<file path="src/rtl/bru_pkg.sv">
// Shared types for the branch resolve unit: per-instruction prediction metadata
// carried from IF to EX, and the mispredict cause classification.
package bru_pkg;

  localparam int WIDTH   = 32;
  localparam int PC_STEP = 4;

  typedef struct packed {
    logic             valid;
    logic [WIDTH-1:0] pc;
    logic             pred_jump;
    logic [WIDTH-1:0] pred_addr;
  } pred_meta_t;

  typedef enum logic [1:0] {
    NONE,
    DIR,
    TARGET,
    ALIAS
  } mispredict_cause_t;

endpackage

</file>
<file path="src/rtl/bru_stage_reg.sv">
// One pipeline stage of prediction metadata. kill clears only the valid bit
// and takes precedence over load; load=0 holds the stage.
module bru_stage_reg
  import bru_pkg::*;
(
  input  logic       clk,
  input  logic       rst,
  input  logic       load,
  input  logic       kill,
  input  pred_meta_t d,
  output pred_meta_t q
);

  always_ff @(posedge clk or posedge rst) begin
    if (rst) begin
      q <= '0;
    end else if (kill) begin
      q.valid <= 1'b0;
    end else if (load) begin
      q <= d;
    end
  end

endmodule

</file>
<file path="src/rtl/branch_resolve_unit.sv">
// EX-side branch resolution: compares carried predictions against the real outcome,
// drives predictor updates and the fetch redirect. Optional counters via BRU_STATS_EN.
module branch_resolve_unit
  import bru_pkg::*;
#(
  parameter int WIDTH   = bru_pkg::WIDTH,
  parameter int PC_STEP = bru_pkg::PC_STEP
) (
  input  logic             clk,
  input  logic             rst,
  input  logic             if_valid,
  input  logic [WIDTH-1:0] if_pc,
  input  logic             if_pred_jump,
  input  logic [WIDTH-1:0] if_pred_addr,
  input  logic             stall,
  input  logic             ext_flush,
  input  logic             ex_is_branch,
  input  logic             ex_taken,
  input  logic [WIDTH-1:0] ex_target,
  output logic [WIDTH-1:0] upd_pc,
  output logic             upd_branch,
  output logic             upd_taken,
  output logic [WIDTH-1:0] upd_addr,
  output logic             redirect,
  output logic [WIDTH-1:0] redirect_pc,
  output logic [31:0]      stat_branches,
  output logic [31:0]      stat_mispredicts
);

  pred_meta_t        if_meta;
  pred_meta_t        id_q;
  pred_meta_t        ex_q;
  logic              commit;
  logic              mispredict;
  logic              kill_stages;
  logic [WIDTH-1:0]  seq_pc;
  mispredict_cause_t cause;

  assign if_meta = '{valid: if_valid, pc: if_pc, pred_jump: if_pred_jump, pred_addr: if_pred_addr};

  // Both flush sources squash ID and EX; mispredict already implies !stall via commit
  assign kill_stages = ext_flush | mispredict;

  bru_stage_reg u_id (
    .clk  (clk),
    .rst  (rst),
    .load (~stall),
    .kill (kill_stages),
    .d    (if_meta),
    .q    (id_q)
  );

  bru_stage_reg u_ex (
    .clk  (clk),
    .rst  (rst),
    .load (~stall),
    .kill (kill_stages),
    .d    (id_q),
    .q    (ex_q)
  );

  assign commit = ex_q.valid & ~stall & ~ext_flush;

  always_comb begin
    cause = NONE;
    if (commit) begin
      if (ex_is_branch) begin
        if (ex_taken != ex_q.pred_jump) begin
          cause = DIR;
        end else if (ex_taken && (ex_target != ex_q.pred_addr)) begin
          cause = TARGET;
        end
      end else if (ex_q.pred_jump) begin
        cause = ALIAS;
      end
    end
  end

  assign mispredict = (cause != NONE);

  assign upd_pc     = ex_q.pc;
  assign upd_branch = commit & ex_is_branch;
  assign upd_taken  = ex_taken;
  assign upd_addr   = ex_target;

  // Sequential successor wraps at the top of the address space
  assign seq_pc      = ex_q.pc + WIDTH'(PC_STEP);
  assign redirect    = mispredict;
  assign redirect_pc = !mispredict ? '0 :
                       (ex_taken & ex_is_branch) ? ex_target : seq_pc;

`ifdef BRU_STATS_EN
  logic [31:0] branch_cnt;
  logic [31:0] mispredict_cnt;

  always_ff @(posedge clk or posedge rst) begin
    if (rst) begin
      branch_cnt     <= '0;
      mispredict_cnt <= '0;
    end else begin
      if (upd_branch && (branch_cnt != 32'hFFFF_FFFF)) begin
        branch_cnt <= branch_cnt + 32'd1;
      end
      if (redirect && (mispredict_cnt != 32'hFFFF_FFFF)) begin
        mispredict_cnt <= mispredict_cnt + 32'd1;
      end
    end
  end

  assign stat_branches    = branch_cnt;
  assign stat_mispredicts = mispredict_cnt;
`else
  assign stat_branches    = '0;
  assign stat_mispredicts = '0;
`endif

endmodule

</file>
<file path="config.mk">
export PLATFORM = asap7
export DESIGN_NAME = branch_resolve_unit
export DESIGN_NICKNAME = d
export VERILOG_FILES = /design/src/rtl/bru_pkg.sv /design/src/rtl/bru_stage_reg.sv /design/src/rtl/branch_resolve_unit.sv
export SDC_FILE = /design/constraint.sdc
export NUM_CORES = 1
export LEC_CHECK = 0
export BUFFER_PORTS_ARGS = -buffer_cell BUFx2_ASAP7_75t_R
export CAP_MARGIN = 20
export CORE_MARGIN = 1
export CORE_UTILIZATION = 34
export CORNER = BC
export DETAILED_ROUTE_END_ITERATION = 10
export GPL_ROUTABILITY_DRIVEN = 1
export HOLD_SLACK_MARGIN = 3.0
export PLACE_DENSITY_LB_ADDON = 0.1
export SYNTH_ARGS = -nofsm -noshare
export SYNTH_HDL_FRONTEND = slang
export SYNTH_SLANG_ARGS = --single-unit
</file>
<file path="constraint.sdc">
# times in ps, capacitances in fF
create_clock -name clk -period 330 [get_ports clk]
set_clock_uncertainty 15 [all_clocks]
set_input_delay 33 -clock clk [delete_from_list [all_inputs] [get_ports clk]]
set_output_delay 33 -clock clk [all_outputs]
set_load 0.5 [all_outputs]
</file>
==> results of run 1 <==
repair_timing:
item,CTS,global route
setup buffers,14,19
pin swaps,22,19
resized for setup,36,6
hold endpoints to repair,96,3
cloned,3,0
hold buffers,252,3
endpoints found under the setup margin,27,32
layout make-up:
class                   count  area share, %
clock buffers              22           2.54
well taps                 138           2.43
multi-input cells         488           33.2
tie cells                 196           5.18
flip-flops and latches    132           30.2
repair buffers            530           24.8
clock inverters            10          0.520
inverters                  39           1.05
layer usage:
metal,wire (microns),share of wire [%]
M2,1470,40
M5,128,3.5
M4,338,9.3
M3,1690,47
M7,0,0
M6,0,0
path summary, 6_finish.rpt:
kind | start | endpoint | slack (ps) | depth (start not counted)
worst min register to register | u_ex.q[10] | u_ex.q[10] | 27 | 1
worst max register to register | u_ex.q[22] | u_id.q[4] | 15 | 8
worst max-delay path | u_ex.q[39] | redirect_pc[29] | -33 | 7
worst min-delay path | if_pc[2] | u_id.q[35] | 5 | 5
min in group asynchronous | rst | u_ex.q[22] | 13 | 6
max in group asynchronous | rst | u_ex.q[49] | 239 | 6
registers in the layout, summed over array words and instances, names as in the netlist:
name    count
u_ex.q     66
u_id.q     66
worst register-to-register path: cells and delay by family (launching register included):
kind	cells	stage delay [ps]
buf+inv	2	44
simple gates	4	110
flops	1	52
compound gates	2	90
power by group:
| part | switching [mW] | internal, mW |
|---|---|---|
| logic | 0.283 | 0.388 |
| registers | 0.0849 | 0.667 |
| clock network | 0.266 | 0.369 |
| total | 0.635 | 1.42 |
logic make-up after synthesis:
logic type	share of synthesized area, %
DFF	41.6
xor gates and xnor gates	3.87
other	0.0728
buffers and inverters	13.3
AOI/OAI and AO/OA	26.1
and+or+nand+nor	15.0
cell usage after synthesis, types with 2 or more instances:
library cell  instances  share of area, %
BUFx2               194                12
DFFASRHQNx1         132                42
NAND2x1              88               6.4
OA211x2              77               7.5
AOI21x1              68               6.6
OA22x2               66               8.0
INVx1                39               1.4
AND3x1               33               2.4
XNOR2x2              28               3.7
AO21x1               23               1.7
OR4x1                16               1.4
OR3x1                15               1.1
AND2x2               13              0.95
OA21x2               11              0.93
OR2x2                10              0.73
OAI21x1               9              0.87
NOR2x1                7              0.51
OR5x1                 5              0.49
AND4x1                3              0.25
AO32x1                2              0.19
BUFx3                 2              0.15
NAND3x1               2              0.27
NOR3x1                2              0.27
==> results.sh, run 1 <==
export IMPL_status="finished with violations"
export IMPL_violations="setup timing"
export IMPL_cp_max_fo=5
export IMPL_worstSkewPairLatency_ps=63
export IMPL_crit_path_end_kind="primary output"
export IMPL_ant_nets=0
export IMPL_portBuffers=202
export IMPL_syn_area_per_cell_sq_um=0.141
export IMPL_drive_above_1_share_pct=54.9
export IMPL_core_area_sq_um=349
export IMPL_crit_required_ps=282
export IMPL_post_route_min_period_ps=363
export IMPL_p_leak_nw=93.8
export IMPL_ys_flop_type="DFFASRHQNx1"
export IMPL_overflow=0
export IMPL_dp_cells=1232
export IMPL_cts_tree="built"
export IMPL_yosysUniqueCellTypes=32
export IMPL_fin_ws_ps=-33.2
export IMPL_tightest_slew_ps=203
export IMPL_cts_clk_slew_worst_paths_ps=12
export IMPL_async_flop_share_pct=100
export IMPL_areaGrowthSynthToFinish_pct=37.7
export IMPL_tns_ps=-372
export IMPL_seq_area_sq_um=50.0
export IMPL_max_stage_delay_ps=42
export IMPL_wl_per_cell_microns=2.33
export IMPL_num_rows=69
export IMPL_crit_path_cell_trace="OR5x1, OR5x1, OR4x2, OR4x2, AO21x1, OA211x2, BUFx3"
export IMPL_gr_usage_m3_pct=19.0
export IMPL_cap_viol_max_count=0
export IMPL_die_h_microns=20.8
export IMPL_layout_common_cells="BUFx2, DFFASRHQNx1, TIEHIx1"
export IMPL_fin_area_sq_um=166
export IMPL_first_global_vias=9725
export IMPL_dp_hpwl_microns=2530
export IMPL_crit_arrival_ps=315
export IMPL_critPathLaunchType="flop"
export IMPL_cts_buffers=17
export IMPL_worstPathBufferInverterCount=1
export IMPL_syn_area_sq_um=120
export IMPL_power_density_mw_per_mm2=12400
export IMPL_cp_top_family="simple AND/OR/NAND/NOR gates"
export IMPL_cts_max_level=4
export IMPL_drtPass1Iterations=4
export IMPL_utilization_pct=47.4
export IMPL_drt_total_wl_microns=3620
export IMPL_synth_seq_cells=132
export IMPL_vdd_ir_drop_max_v=0.00355
export IMPL_slew_violations=0
export IMPL_max_freq_mhz=2750
export IMPL_dp_worst_setup_slack_ps=23.8
export IMPL_layout_commonest_cell="BUFx2"
export IMPL_dr_first_iter_drc_count=181
export IMPL_fin_crit_sh_pct=110
export IMPL_yosysSeqAreaShare_pct=41.6
export IMPL_final_cells=1555
export IMPL_via_per_inst=6.59
export IMPL_dr_total_vias=10300
export IMPL_track_usage_pct=10.0
export IMPL_cp_slowest_cell="DFFASRHQNx1"
export IMPL_clockBufferDepth=2
export IMPL_drc=0
export IMPL_cts_sinks=132
export IMPL_cts_root_buf="BUFx4"
export IMPL_die_x_microns=20.8
export IMPL_m2_usage_pct=24.0
export IMPL_gp_congestion=0.567
export IMPL_placedInstanceArea_sq_um=137
export IMPL_critical_path_class="reg -> out"
export IMPL_n_fill_cell=1981
export IMPL_setup_viol=20
export IMPL_grt_max_degree=77
export IMPL_busiest_layer="M2"
export IMPL_hold_path_class="in -> reg"
export IMPL_postSynthCellCount=854
export IMPL_whs_ps=5.01
export IMPL_fin_nets=1508
export IMPL_initial_core_util_pct=34.4
export IMPL_multiInputGateArea_sq_um=55.0
export IMPL_yosysWarnings=1
export IMPL_finalHoldViolCount=0
export IMPL_power_total_mw=2.06
export IMPL_die_area_sq_um=433
export IMPL_rsz0062_at_grt="yes"
export IMPL_ios=267
export IMPL_grt_pass1_wl_microns=5350
export IMPL_relSlewSlack_pct=36.5
export IMPL_diodes=0
export IMPL_grt_util_m4_pct=3.38
Note: power is estimated with default switching activity, not from simulation.
==> inputs of run 2 (changes only) <==
==> constraint.sdc (replaced) <==
# times in ps, capacitances in fF
create_clock -name clk -period 330 [get_ports clk]
set_clock_uncertainty 15 [all_clocks]
set_input_delay 66 -clock clk [delete_from_list [all_inputs] [get_ports clk]]
set_output_delay 66 -clock clk [all_outputs]
set_load 0.5 [all_outputs]
==> run 2 against run 1 <==
The flow still finishes with violations (setup timing). Sequential power decreased by 0.7%. Die area unchanged. Critical path depth unchanged. Flip-flop and latch count unchanged. Count of clock-buffer cells in the layout unchanged. Clock power increased by 1%. Final cell count decreased by 8.6%. Sequential share of layout area increased by 1.6 points. Combinational power decreased by 7.7%. Non-clock buffer count decreased by 132. Maximum frequency decreased by 11%. Largest cell class unchanged. Largest power group unchanged.
==> results.sh, run 2 (synthesis gave the netlist of run 1 again) <==
export IMPL_dr_first_iter_drc_count=248
export IMPL_die_area_sq_um=433
export IMPL_rsz0062_at_grt="yes"
export IMPL_crit_required_ps=249
export IMPL_r2r_start="u_ex.q[12]"
export IMPL_whs_ps=12.1
export IMPL_fin_area_sq_um=157
export IMPL_areaGrowthSynthToFinish_pct=31.0
export IMPL_tns_ps=-1568
export IMPL_critPathLaunchType="flop"
export IMPL_num_rows=69
export IMPL_die_x_microns=20.8
export IMPL_relSlewSlack_pct=65.3
export IMPL_seq_area_sq_um=50.0
export IMPL_ant_nets=0
export IMPL_dr_total_vias=9553
export IMPL_max_stage_delay_ps=44
export IMPL_grt_pass1_wl_microns=5130
export IMPL_p_leak_nw=91.2
export IMPL_critPathLaunch="u_ex.q[35]"
export IMPL_drc=0
export IMPL_drive_above_1_share_pct=50.2
export IMPL_reg_top3="u_ex.q: 66 flops, u_id.q: 66 flops"
export IMPL_hold_path_class="in -> reg"
export IMPL_max_freq_mhz=2460
export IMPL_cap_viol_max_count=0
export IMPL_ios=267
export IMPL_cts_root_buf="BUFx4"
export IMPL_post_route_min_period_ps=406
export IMPL_dp_worst_setup_slack_ps=-24.4
export IMPL_multiInputGateArea_sq_um=55.0
export IMPL_via_per_inst=6.72
export IMPL_n_fill_cell=1906
export IMPL_cts_tree="built"
export IMPL_diodes=0
export IMPL_track_usage_pct=9.66
export IMPL_setup_viol=33
export IMPL_portBuffers=202
export IMPL_power_total_mw=2.01
export IMPL_violations="setup timing"
export IMPL_cp_max_fo=6
export IMPL_core_area_sq_um=349
export IMPL_finalHoldViolCount=0
export IMPL_fin_ws_ps=-76.2
export IMPL_gp_congestion=0.567
export IMPL_dp_hpwl_microns=2600
export IMPL_crit_path_end_kind="primary output"
export IMPL_cts_sinks=132
export IMPL_power_density_mw_per_mm2=12800
export IMPL_crit_arrival_ps=325
export IMPL_layout_common_cells="BUFx2, BUFx3, DFFASRHQNx1, TIEHIx1, NAND2x1"
export IMPL_critical_path_class="reg -> out"
export IMPL_slew_violations=0
export IMPL_vdd_ir_drop_max_v=0.00360
export IMPL_worstSkewPairLatency_ps=64
export IMPL_drt_total_wl_microns=3470
export IMPL_overflow=0
export IMPL_tightest_slew_ps=111
export IMPL_drtPass1Iterations=4
export IMPL_initial_core_util_pct=34.4
export IMPL_cp_slowest_cell="OR4x2"
export IMPL_die_h_microns=20.8
export IMPL_crit_path_cell_trace="OR5x1, OR5x1, OR4x2, OR4x2, AO21x1, OA211x2, BUFx3"
export IMPL_layout_commonest_cell="BUFx2"
export IMPL_cts_buffers=17
export IMPL_clockBufferDepth=2
export IMPL_hold_path_startpoint="if_pred_addr[2]"
export IMPL_fin_crit_sh_pct=123
export IMPL_grt_max_degree=78
export IMPL_first_global_vias=9040
export IMPL_cts_clk_slew_worst_paths_ps=14
export IMPL_cts_max_level=4
export IMPL_utilization_pct=45.1
export IMPL_final_cells=1422
export IMPL_status="finished with violations"
export IMPL_fin_nets=1375
export IMPL_wl_per_cell_microns=2.44
export IMPL_dp_cells=1296
export IMPL_placedInstanceArea_sq_um=143
[run 2: report_power, final]
part           internal, mW  switching, mW  total, mW
sequential            0.667         0.0795      0.747
combinational         0.346          0.273      0.620
clock                 0.378          0.265      0.642
total                  1.39          0.617       2.01
[run 2: final timing paths]
path / cells after the start / slack, ps / to
min in group asynchronous: 3 / 13 / u_ex.q[34]
max reg2reg: 8 / 43 / u_id.q[9]
max in group asynchronous: 4 / 202 / u_id.q[24]
max: 7 / -76 / redirect_pc[29]
min reg2reg: 1 / 26 / u_ex.q[20]
min: 3 / 12 / u_id.q[2]
[run 2: layout make-up]
cell class                      count  area share [%]
Multi-Input combinational cell    487            34.9
Sequential cell                   132            31.8
Timing Repair Buffer              398            20.9
Tie cell                          196            5.44
Clock buffer                       22            2.73
Tap cell                          138            2.56
Inverter                           39            1.10
Clock inverter                     10           0.537
[run 2: what timing repair did]
item                                    in CTS  in global routing
endpoints found under the setup margin      33                 33
pin swaps                                   32                 15
cloned                                       3                  0
endpoints found under the hold margin       65                  1
hold buffers                                65                  1
resized for setup                           46                 12
setup buffers                               20                  6
[run 2: worst max-delay path, delay by kind of cell, from the launching register on]
family,cells,cell delay [ps]
AOI/OAI and AO/OA,2,45
DFF,1,43
buffers and inverters,1,13
and+or+nand+nor,4,158
[run 2: routing by layer]
metal	vias up	global-route usage, %	routed length (microns)
M7	-	0	0
M6	0	0	0
M5	0	2.59	125
M4	131	4.02	330
M3	561	18.2	1570
M2	5363	22.6	1440
M1	3498	-	-
==> inputs of run 3 (changes only) <==
Settings changed: SYNTH_HIERARCHICAL set to 1, SYNTH_MINIMUM_KEEP_SIZE set to 0.
==> run 3 against run 2 <==
The run still ends with setup timing unresolved. Core utilization shrank 4.2 points. Combinational power grew 4.7%. Die area grew 3.8%. Largest cell class unchanged. Highest routed layer unchanged.
==> results.sh, run 3 <==
export IMPL_yosys_top_cells_count="INVx1, OR3x1, DFFASRHQNx1, OA21x2, BUFx2"
export IMPL_drtPass1Iterations=4
export IMPL_grt_pass1_wl_microns=5070
export IMPL_crit_arrival_ps=283
export IMPL_portBuffers=202
export IMPL_layout_commonest_cell="BUFx2"
export IMPL_cts_buffers=17
export IMPL_synth_top_cell_area_share_pct=40.0
export IMPL_yosysSeqAreaShare_pct=40.0
export IMPL_synth_seq_cells=132
export IMPL_first_global_vias=8639
export IMPL_wl_per_cell_microns=2.48
export IMPL_ys_flop_type="DFFASRHQNx1"
export IMPL_die_h_microns=21.2
export IMPL_drc=0
export IMPL_ios=267
export IMPL_diodes=0
export IMPL_status="finished with violations"
export IMPL_drt_total_wl_microns=3510
export IMPL_vdd_ir_drop_max_v=0.00369
export IMPL_overflow=0
export IMPL_die_x_microns=21.2
export IMPL_violations="setup timing"
export IMPL_fin_nets=1365
export IMPL_die_area_sq_um=449
export IMPL_yosysUniqueCellTypes=37
export IMPL_synthMostInstantiatedCell="INVx1"
export IMPL_cap_viol_max_count=0
export IMPL_cp_max_fo=12
export IMPL_dr_total_vias=9315
export IMPL_critical_path_class="reg -> out"
export IMPL_seq_area_sq_um=50.0
export IMPL_track_usage_pct=9.34
export IMPL_areaGrowthSynthToFinish_pct=17.9
export IMPL_core_area_sq_um=361
export IMPL_relSlewSlack_pct=34.6
export IMPL_syn_area_sq_um=125
export IMPL_setup_viol=33
export IMPL_dp_cells=1377
export IMPL_yosysWarnings=34
export IMPL_final_cells=1414
export IMPL_slew_violations=0
export IMPL_finalHoldViolCount=0
export IMPL_reg_top3="u_ex/q: 66 flops, u_id/q: 66 flops"
export IMPL_ant_nets=0
export IMPL_max_freq_mhz=2750
export IMPL_hold_path_class="in -> reg"
export IMPL_cts_root_buf="BUFx4"
export IMPL_cts_max_level=4
export IMPL_syn_area_per_cell_sq_um=0.132
export IMPL_postSynthCellCount=951
export IMPL_cts_sinks=132
export IMPL_critPathLaunchType="flop"
export IMPL_cts_clk_slew_worst_paths_ps=12
export IMPL_worstSkewPairLatency_ps=64
export IMPL_utilization_pct=40.9
export IMPL_power_density_mw_per_mm2=13600
export IMPL_clockBufferDepth=2
export IMPL_dp_hpwl_microns=2720
export IMPL_crit_path_end_kind="primary output"
export IMPL_dr_first_iter_drc_count=209
export IMPL_synth_top_cell_by_area="DFFASRHQNx1"
export IMPL_rsz0062_at_grt="yes"
export IMPL_tightest_slew_ps=209
export IMPL_gp_congestion=0.590
export IMPL_layout_common_cells="BUFx2, OR3x1, INVx1"
export IMPL_crit_required_ps=249
export IMPL_drive_above_1_share_pct=42.1
export IMPL_fin_crit_sh_pct=110
export IMPL_num_rows=70
export IMPL_cts_tree="built"
export IMPL_multiInputGateArea_sq_um=52.1
export IMPL_async_flop_share_pct=100
export IMPL_yosys_top_cells_area="DFFASRHQNx1, OA21x2, OR3x1, BUFx2, INVx1"
export IMPL_via_per_inst=6.59
export IMPL_n_fill_cell=1942
export IMPL_grt_max_degree=68
export IMPL_post_route_min_period_ps=364
export IMPL_initial_core_util_pct=34.7
export IMPL_p_leak_nw=79.8
export IMPL_fin_ws_ps=-33.7
## run 3: cell type report
cell class	instances	share of cell area [%]
Tap cell	140	2.76
Multi-Input combinational cell	502	35.3
Clock buffer	23	3.04
Inverter	157	4.86
Sequential cell	132	33.9
Clock inverter	9	0.543
Tie cell	196	5.81
Timing Repair Buffer	255	13.8
## run 3: path summary, 6_finish.rpt
kind | start | to | slack [ps] | cells past startpoint
hold reg to reg | u_id/q[57] | u_id/q[57] | 34 | 2
setup reg to reg | u_ex/q[30] | u_ex/q[36] | 20 | 9
min in group asynchronous | rst | u_ex/q[38] | 15 | 3
setup / recovery | u_ex/q[30] | redirect_pc[1] | -34 | 8
max in group asynchronous | rst | u_ex/q[15] | 204 | 4
hold / removal | if_valid | u_id/q[65] | 9 | 2
## run 3: routing by layer
layer	wire length [microns]	track usage [%]	up-vias	part of all wire [%]
M2	1490	22.3	5191	43
M6	0	0	0	0
M7	0	0	-	0
M4	294	3.42	147	8.4
M1	-	-	3456	-
M5	139	3.18	0	4.0
M3	1580	17.2	521	45
## run 3: repair_timing
item | 4_1_cts | 5_1_grt
hold buffers | 1 | 0
resized for setup | 23 | 4
hold endpoints to repair | 5 | 0
cloned | 1 | 0
pin swaps | 4 | 1
setup buffers | 2 | 1
endpoints found under the setup margin | 33 | 33
## run 3: logic make-up after synthesis
logic type / synth area share [%]
AO/OA/AOI/OAI: 14.3
other: 0.105
XOR/XNOR: 5.80
flip-flops: 40.0
buffers and inverters: 18.6
AND/OR/NAND/NOR: 21.2
## run 3: critical path, stage by stage (launching register included)
cell         delay [ps]
DFFASRHQNx1          39
INVx1                15
XOR2x2               23
OR4x1                23
OR4x1                26
OR4x2                39
BUFx6f               20
AND3x2               17
BUFx2                13
## run 3: power by group
group	switching (mW)	internal, mW	total (mW)
sequential	0.0293	0.662	0.691
clock	0.267	0.395	0.662
combinational	0.322	0.327	0.649
total	0.618	1.38	2.00
## run 3: stage by stage
stage	TNS [ps]	total power [mW]	setup slack, ps	instance area (sq um)	hold slack (ps)
2_1_floorplan	0	1.24	8.89	134	32.6
4_1_cts	-1063	2.01	-35.3	148	4.16
5_1_grt	-1358	2.07	-43.9	148	4.43
6_report	-991	2.00	-33.7	148	9.30
3_5_place_dp	-14.1	1.34	-2.32	141	33.6
3_3_place_gp	-0.189	1.34	-0.189	141	33.7
